$ cat config.mk
export PLATFORM = ihp-sg13g2
export DESIGN_NAME = llio_snes_pad_flat
export DESIGN_NICKNAME = d
export VERILOG_FILES = /design/src/rtl/llio_snes_pad_if.sv /design/src/rtl/llio_snes_pad.sv /design/src/flat_wrapper.sv
export SDC_FILE = /design/constraint.sdc
export NUM_CORES = 1
export LEC_CHECK = 0
export ABC_AREA = 1
export BUFFER_PORTS_ARGS = -buffer_cell sg13g2_buf_2
export CORE_MARGIN = 20
export CORE_UTILIZATION = 51
export DETAILED_ROUTE_END_ITERATION = 8
export PLACE_DENSITY_LB_ADDON = 0.2
export SLEW_MARGIN = 10
export SYNTH_ARGS = -nofsm -noshare
export SYNTH_HDL_FRONTEND = slang
export SYNTH_SLANG_ARGS = --single-unit
$ cat constraint.sdc
create_clock -name i_clk_50m -period 2.7 [get_ports i_clk_50m]
set_input_delay 0.27 -clock i_clk_50m [delete_from_list [all_inputs] [get_ports i_clk_50m]]
set_output_delay 0.27 -clock i_clk_50m [all_outputs]
set_load 0.02 [all_outputs]
$ cat src/rtl/llio_snes_pad_if.sv
// Bundle between the LLIO receiver / core side and the emulated SNES pad.
// Signal directions are named from the pad's point of view (i_ into the pad, o_ out of it).
interface llio_snes_pad_if;
    logic        i_llio_en;
    logic [7:0]  i_llio_type;
    logic [23:0] i_llio_buttons;
    logic [47:0] i_llio_analog;
    logic        i_pad_latch;
    logic        i_pad_clk;
    logic        o_pad_data;
    logic        o_poll_strobe;

    modport master (
        output i_llio_en,
        output i_llio_type,
        output i_llio_buttons,
        output i_llio_analog,
        output i_pad_latch,
        output i_pad_clk,
        input  o_pad_data,
        input  o_poll_strobe
    );

    modport slave (
        input  i_llio_en,
        input  i_llio_type,
        input  i_llio_buttons,
        input  i_llio_analog,
        input  i_pad_latch,
        input  i_pad_clk,
        output o_pad_data,
        output o_poll_strobe
    );
endinterface

$ cat src/rtl/llio_snes_pad.sv
// Emulated SNES serial pad fed from the LLIO receiver: maps buttons (plus optional analog
// D-pad folding and SOCD cleaning) into a 16-bit active-low word shifted out LSB first.
module llio_snes_pad #(
    parameter bit         ANALOG_DPAD = 1'b1,
    parameter logic [7:0] AXIS_LO     = 8'd50,
    parameter logic [7:0] AXIS_HI     = 8'd200,
    parameter bit         SOCD_CLEAN  = 1'b1
) (
    input  logic           i_clk_50m,
    input  logic           i_reset,
    llio_snes_pad_if.slave pad_if
);

    typedef enum logic {
        ST_LOAD,
        ST_SHIFT
    } state_t;

    localparam logic [4:0] BIT_COUNT_MAX = 5'd16;

    logic        r_latch_meta;
    logic        r_latch_sync;
    logic        r_latch_dly;
    logic        r_clk_meta;
    logic        r_clk_sync;
    logic        r_clk_dly;
    logic [15:0] r_shift;
    logic [4:0]  r_count;

    logic [7:0]  w_axis_x;
    logic [7:0]  w_axis_y;
    logic        w_up_raw;
    logic        w_down_raw;
    logic        w_left_raw;
    logic        w_right_raw;
    logic        w_up;
    logic        w_down;
    logic        w_left;
    logic        w_right;
    logic        w_enable;
    logic [11:0] w_pressed;
    logic [15:0] w_load_word;
    logic        w_clk_rise;
    state_t      w_state;
    logic        w_unused;

    assign w_axis_x = pad_if.i_llio_analog[7:0];
    assign w_axis_y = pad_if.i_llio_analog[15:8];

    // Buttons and axis bits the SNES pad has no use for.
    assign w_unused = ^{pad_if.i_llio_buttons[23:14], pad_if.i_llio_buttons[9:8],
                        pad_if.i_llio_analog[47:16]};

    // NOTE: every always_comb output gets a default first so no path can infer a latch.
    always_comb begin
        w_up_raw    = pad_if.i_llio_buttons[10] | (ANALOG_DPAD && (w_axis_y < AXIS_LO));
        w_down_raw  = pad_if.i_llio_buttons[11] | (ANALOG_DPAD && (w_axis_y > AXIS_HI));
        w_left_raw  = pad_if.i_llio_buttons[12] | (ANALOG_DPAD && (w_axis_x < AXIS_LO));
        w_right_raw = pad_if.i_llio_buttons[13] | (ANALOG_DPAD && (w_axis_x > AXIS_HI));

        w_up    = w_up_raw;
        w_down  = w_down_raw;
        w_left  = w_left_raw;
        w_right = w_right_raw;
        if (SOCD_CLEAN) begin
            if (w_up_raw && w_down_raw) begin
                w_up   = 1'b0;
                w_down = 1'b0;
            end
            if (w_left_raw && w_right_raw) begin
                w_left  = 1'b0;
                w_right = 1'b0;
            end
        end

        w_enable  = pad_if.i_llio_en && (pad_if.i_llio_type != 8'd0);
        w_pressed = 12'd0;
        if (w_enable) begin
            // SNES shift order, LSB first: B Y Sel Start U D Lf Rt A X L R.
            w_pressed = {pad_if.i_llio_buttons[7],  pad_if.i_llio_buttons[6],
                         pad_if.i_llio_buttons[2],  pad_if.i_llio_buttons[3],
                         w_right, w_left, w_down, w_up,
                         pad_if.i_llio_buttons[5],  pad_if.i_llio_buttons[4],
                         pad_if.i_llio_buttons[0],  pad_if.i_llio_buttons[1]};
        end
        w_load_word = {4'hF, ~w_pressed};
    end

    // The FSM state is the synchronized latch itself; no separate state flop keeps the
    // pin-to-data latency at exactly 3 cycles.
    assign w_state    = r_latch_sync ? ST_LOAD : ST_SHIFT;
    assign w_clk_rise = r_clk_sync & ~r_clk_dly;

    // NOTE: sequential state uses non-blocking assignments only, so every flop samples
    // pre-edge values and the sync chain really is three stages deep.
    always_ff @(posedge i_clk_50m) begin
        if (i_reset) begin
            r_latch_meta <= 1'b0;
            r_latch_sync <= 1'b0;
            r_latch_dly  <= 1'b0;
            r_clk_meta   <= 1'b0;
            r_clk_sync   <= 1'b0;
            r_clk_dly    <= 1'b0;
            r_shift      <= 16'hFFFF;
            r_count      <= 5'd0;
        end else begin
            r_latch_meta <= pad_if.i_pad_latch;
            r_latch_sync <= r_latch_meta;
            r_latch_dly  <= r_latch_sync;
            r_clk_meta   <= pad_if.i_pad_clk;
            r_clk_sync   <= r_clk_meta;
            r_clk_dly    <= r_clk_sync;

            case (w_state)
                ST_LOAD: begin
                    r_shift <= w_load_word;
                    r_count <= 5'd0;
                end
                ST_SHIFT: begin
                    // Once 16 bits are out only zeros remain, so stopping here matches a real pad.
                    if (w_clk_rise && (r_count != BIT_COUNT_MAX)) begin
                        r_shift <= {1'b0, r_shift[15:1]};
                        r_count <= r_count + 5'd1;
                    end
                end
                default: begin
                    r_shift <= 16'hFFFF;
                    r_count <= 5'd0;
                end
            endcase
        end
    end

    assign pad_if.o_pad_data    = r_shift[0];
    assign pad_if.o_poll_strobe = ~r_latch_sync & r_latch_dly;

endmodule

$ cat src/flat_wrapper.sv
// flat-port wrapper written by rule: the top's interface ports become plain ports
module llio_snes_pad_flat 
#(
    parameter bit         ANALOG_DPAD = 1'b1,
    parameter logic [7:0] AXIS_LO     = 8'd50,
    parameter logic [7:0] AXIS_HI     = 8'd200,
    parameter bit         SOCD_CLEAN  = 1'b1
)
  (i_clk_50m, i_reset, pad_if_i_llio_en, pad_if_i_llio_type, pad_if_i_llio_buttons, pad_if_i_llio_analog, pad_if_i_pad_latch, pad_if_i_pad_clk, pad_if_o_pad_data, pad_if_o_poll_strobe);
  llio_snes_pad_if pad_if_i ();
  input  logic i_clk_50m;
  input  logic i_reset;
  input wire logic [$bits(pad_if_i.i_llio_en)-1:0] pad_if_i_llio_en;
  input wire logic [$bits(pad_if_i.i_llio_type)-1:0] pad_if_i_llio_type;
  input wire logic [$bits(pad_if_i.i_llio_buttons)-1:0] pad_if_i_llio_buttons;
  input wire logic [$bits(pad_if_i.i_llio_analog)-1:0] pad_if_i_llio_analog;
  input wire logic [$bits(pad_if_i.i_pad_latch)-1:0] pad_if_i_pad_latch;
  input wire logic [$bits(pad_if_i.i_pad_clk)-1:0] pad_if_i_pad_clk;
  output wire logic [$bits(pad_if_i.o_pad_data)-1:0] pad_if_o_pad_data;
  output wire logic [$bits(pad_if_i.o_poll_strobe)-1:0] pad_if_o_poll_strobe;
  assign pad_if_i.i_llio_en = pad_if_i_llio_en;
  assign pad_if_i.i_llio_type = pad_if_i_llio_type;
  assign pad_if_i.i_llio_buttons = pad_if_i_llio_buttons;
  assign pad_if_i.i_llio_analog = pad_if_i_llio_analog;
  assign pad_if_i.i_pad_latch = pad_if_i_pad_latch;
  assign pad_if_i.i_pad_clk = pad_if_i_pad_clk;
  assign pad_if_o_pad_data = pad_if_i.o_pad_data;
  assign pad_if_o_poll_strobe = pad_if_i.o_poll_strobe;
  llio_snes_pad #(.ANALOG_DPAD(ANALOG_DPAD), .AXIS_LO(AXIS_LO), .AXIS_HI(AXIS_HI), .SOCD_CLEAN(SOCD_CLEAN)) u_core (.i_clk_50m(i_clk_50m), .i_reset(i_reset), .pad_if(pad_if_i));
endmodule
==> metrics.csv <==
stage;metric;value;unit
sta;setup_viol;0;
floorplan;core;0.00496;sq mm
sta;period_share;0.476;
drt;first_iter_violations;38;
pwr;power.density;230;mW/mm^2
global_route;grt_use_total;0.0560;
drt;drc_errors;0;
sta;fin_crit;1.29;ns
floorplan;taps;0;
setup_path;reg2regPathDepth;9;
layout;fin_nets;357;
cts;clk_pin_slew_worst_paths;0.05;ns
min_path;whs_path_depth;2;
setup_path;path_class;reg2reg;
setup_path;crit_path_end_kind;flop;
sta;setup_tns;0;ns
min_path;hp-class;in2reg;
logic_synthesis;seq_area_frac_synth;0.482;
global_route;grt_first_pass_wirelength;7940;microns
place;io_buffers;42;
place;routabilityCongestion;0.492;
floorplan;num_io_pins;87;
layout;fin_area;0.00339;sq mm
logic_synthesis;muxShareOfSynthArea;0;
setup_path;r2r-end;u_core.r_shift[2];
floorplan;die-area;0.0129;sq mm
drt;dr.pass1.iters;4;
min_path;min_to;u_core.r_clk_meta;
sta;worstMarginPinSlew;0.355;ns
sta;rsz0062_at_grt;no;
drt;drt_wl_total;4780;microns
logic_synthesis;synth_top_area_frac;0.482;
floorplan;initial_utilization;0.553;
cts;cts_hold_buf;0;
logic_synthesis;synth_comb_area_leader;simple AND/OR/NAND/NOR gates;
drt;ant_nets;0;
logic_synthesis;synth_cell_types;23;
cts;cts_tree;built;
logic_synthesis;synthSimpleGateAreaFrac;0.242;
pwr;vdd_ir_drop_max;2.00;mV
floorplan;row_count;18;
cts;cts-root-buf;buf_4;
logic_synthesis;synth_compound_area_frac;0.186;
floorplan;die_y;113;microns
cts;clock_sinks;27;
drt;wire_per_inst;17.7;microns
logic_synthesis;ys_ff_latch;27;
global_route;grt_pass1_vias;1384;
logic_synthesis;synth_area_per_cell;14.2;sq um
logic_synthesis;synthCells;194;
layout;fill_cells;266;
cts;clock_latency;0.19;ns
floorplan;die-width;113;microns
cts;h-tree-depth;2;
layout;drive_gt1_frac;0.232;
setup_path;cp.arrival;1.34;ns
logic_synthesis;yosysTopAreaCell;dfrbpq_1;
cts;cts_buffers;5;
global_route;overflow;0;
sta;drv_fanout;0;
sta;skew;0.00672;ns
logic_synthesis;netlist_area;0.00275;sq mm
min_path;hold_path.startpoint;pad_if_i_pad_clk;
sta;drv_slew;0;
global_route;antenna_found_initial;0;
setup_path;worstPathRequired;2.76;ns
cts;clockBufferDepth;2;
layout;antenna_cells;0;
sta;relSlewSlack;0.858;
global_route;grt_max_degree;9;
cts;ctsResizeCount;0;
pwr;p_leak;0.113;uW
place;place_area;0.00331;sq mm
job;maxCapViolCount;0;
drt;vias_per_cell;4.79;
logic_synthesis;synth_area_leaders;dfrbpq_1 48%, nand2_1 9.0%, a21oi_1 7.3%;
logic_synthesis;ys_warn_count;1;
place;dp.cells;265;
place;dp_hpwl;4020;microns
setup_path;rr_startpoint;u_core.r_count[0];
setup_path;startpoint_type;flop;
drt;vias;1299;
cts;post_cts.repair.setup_buffers;0;
layout;stdcell_count;271;
setup_path;r2r_slack;1.41;ns
setup_path;cp_max_fo;7;
logic_synthesis;synth_xor_area_frac;0.0106;
layout;synthToLayoutAreaGrowth;23.3;%
run_status;status;finished clean;
sta;finalHoldViolCount;0;
sta;max_freq;778;MHz
## state kept, by name (all words and copies together), names as in the netlist
register and cells:
u_core.r_clk_dly 1, u_core.r_clk_meta 1, u_core.r_clk_sync 1, u_core.r_count 5, u_core.r_latch_dly 1, u_core.r_latch_meta 1
u_core.r_latch_sync 1, u_core.r_shift 16
## cell type report
class,instances,area [sq um],area share
sequential,27,1320,0.390
multi-input combinational,135,1200,0.355
timing repair buffer,51,446,0.132
tie,27,196,0.0578
inverter,25,142,0.0418
clock buffer,5,72.6,0.0214
clock inverter,1,5.44,0.00161
## cells by family (layout without fill, tap and decap cells)
| group | Yosys count | after routing |
|---|---|---|
| AND/OR/NAND/NOR | 83 | 83 |
| AO/OA/AOI/OAI | 50 | 50 |
| buffers and inverters | 31 | 82 |
| flip-flops | 27 | 27 |
| XOR/XNOR | 2 | 2 |
| other | 1 | 27 |
## layer usage
layer / vias up / wire length (microns) / global-route usage
Metal5: - / 0 / 0
Metal4: 0 / 92 / 0
Metal3: 20 / 1740 / 0.0773
Metal2: 519 / 2950 / 0.157
Metal1: 760 / - / -
## how the worst max path moves through the flow
stage | from | end | cells past startpoint
after floorplan | u_core.r_count[2] | u_core.r_shift[0] | 8
after CTS | u_core.r_count[0] | u_core.r_shift[2] | 9
after detailed placement | u_core.r_count[2] | u_core.r_shift[1] | 9
after global placement | u_core.r_count[0] | u_core.r_shift[0] | 9
after global routing | u_core.r_count[2] | u_core.r_shift[2] | 9
final | u_core.r_count[0] | u_core.r_shift[2] | 9
## critical path: stages (launching register included)
cell      delay, ns
dfrbpq_1       0.21
nor2_1         0.09
inv_1          0.07
nor2_2         0.07
nor2b_2        0.07
nor2_2         0.08
buf_1          0.18
buf_1          0.24
a21oi_2        0.10
o21ai_1        0.05
## layout by cell type (no fill, tap or decap)
cell / synthesis / routed
dfrbpq_1: 27 / 27
a21oi_2: 9 / 9
xnor2_1: 1 / 1
a21o_1: 2 / 2
xor2_1: 1 / 1
nor3_1: 2 / 2
nor2_1: 20 / 20
buf_2: 3 / 42
o21ai_1: 17 / 17
buf_1: 1 / 9
nand3_1: 3 / 3
a21oi_1: 22 / 22
nor2b_2: 1 / 1
inv_1: 22 / 23
nor2_2: 3 / 3
nor2b_1: 13 / 13
buf_4: 1 / 5
tiehi: 1 / 27
nand2_1: 34 / 34
inv_2: 3 / 3
nand2b_1: 5 / 5
and2_1: 2 / 2
## synth_stat cells, drive strengths merged
master / n
and2: 2
xor2: 1
a21o: 2
buf: 6
xnor2: 1
o21ai: 17
tiehi: 1
a21oi: 31
dfrbpq: 27
inv: 25
nor2b: 14
nand2: 34
nand3: 3
nor3: 2
nor2: 23
nand2b: 5
## per-stage QoR
| step | utilization | total power, uW | setup WS, ns | hold WS [ns] |
|---|---|---|---|---|
| 2_1_floorplan | - | 604 | 1.81 | 0.246 |
| 3_3_place_gp | 0.667 | 632 | 1.46 | 0.249 |
| 3_5_place_dp | 0.667 | 634 | 1.44 | 0.248 |
| 4_1_cts | 0.682 | 785 | 1.42 | 0.220 |
| 5_1_grt | 0.682 | 810 | 1.32 | 0.213 |
| 6_report | 0.682 | 780 | 1.41 | 0.228 |
## power breakdown
part | internal, uW | switching [uW]
Sequential | 540 | 8.39
Combinational | 37.9 | 42.1
Clock | 69.7 | 82.3
Note: power is estimated with default switching activity, not from simulation.
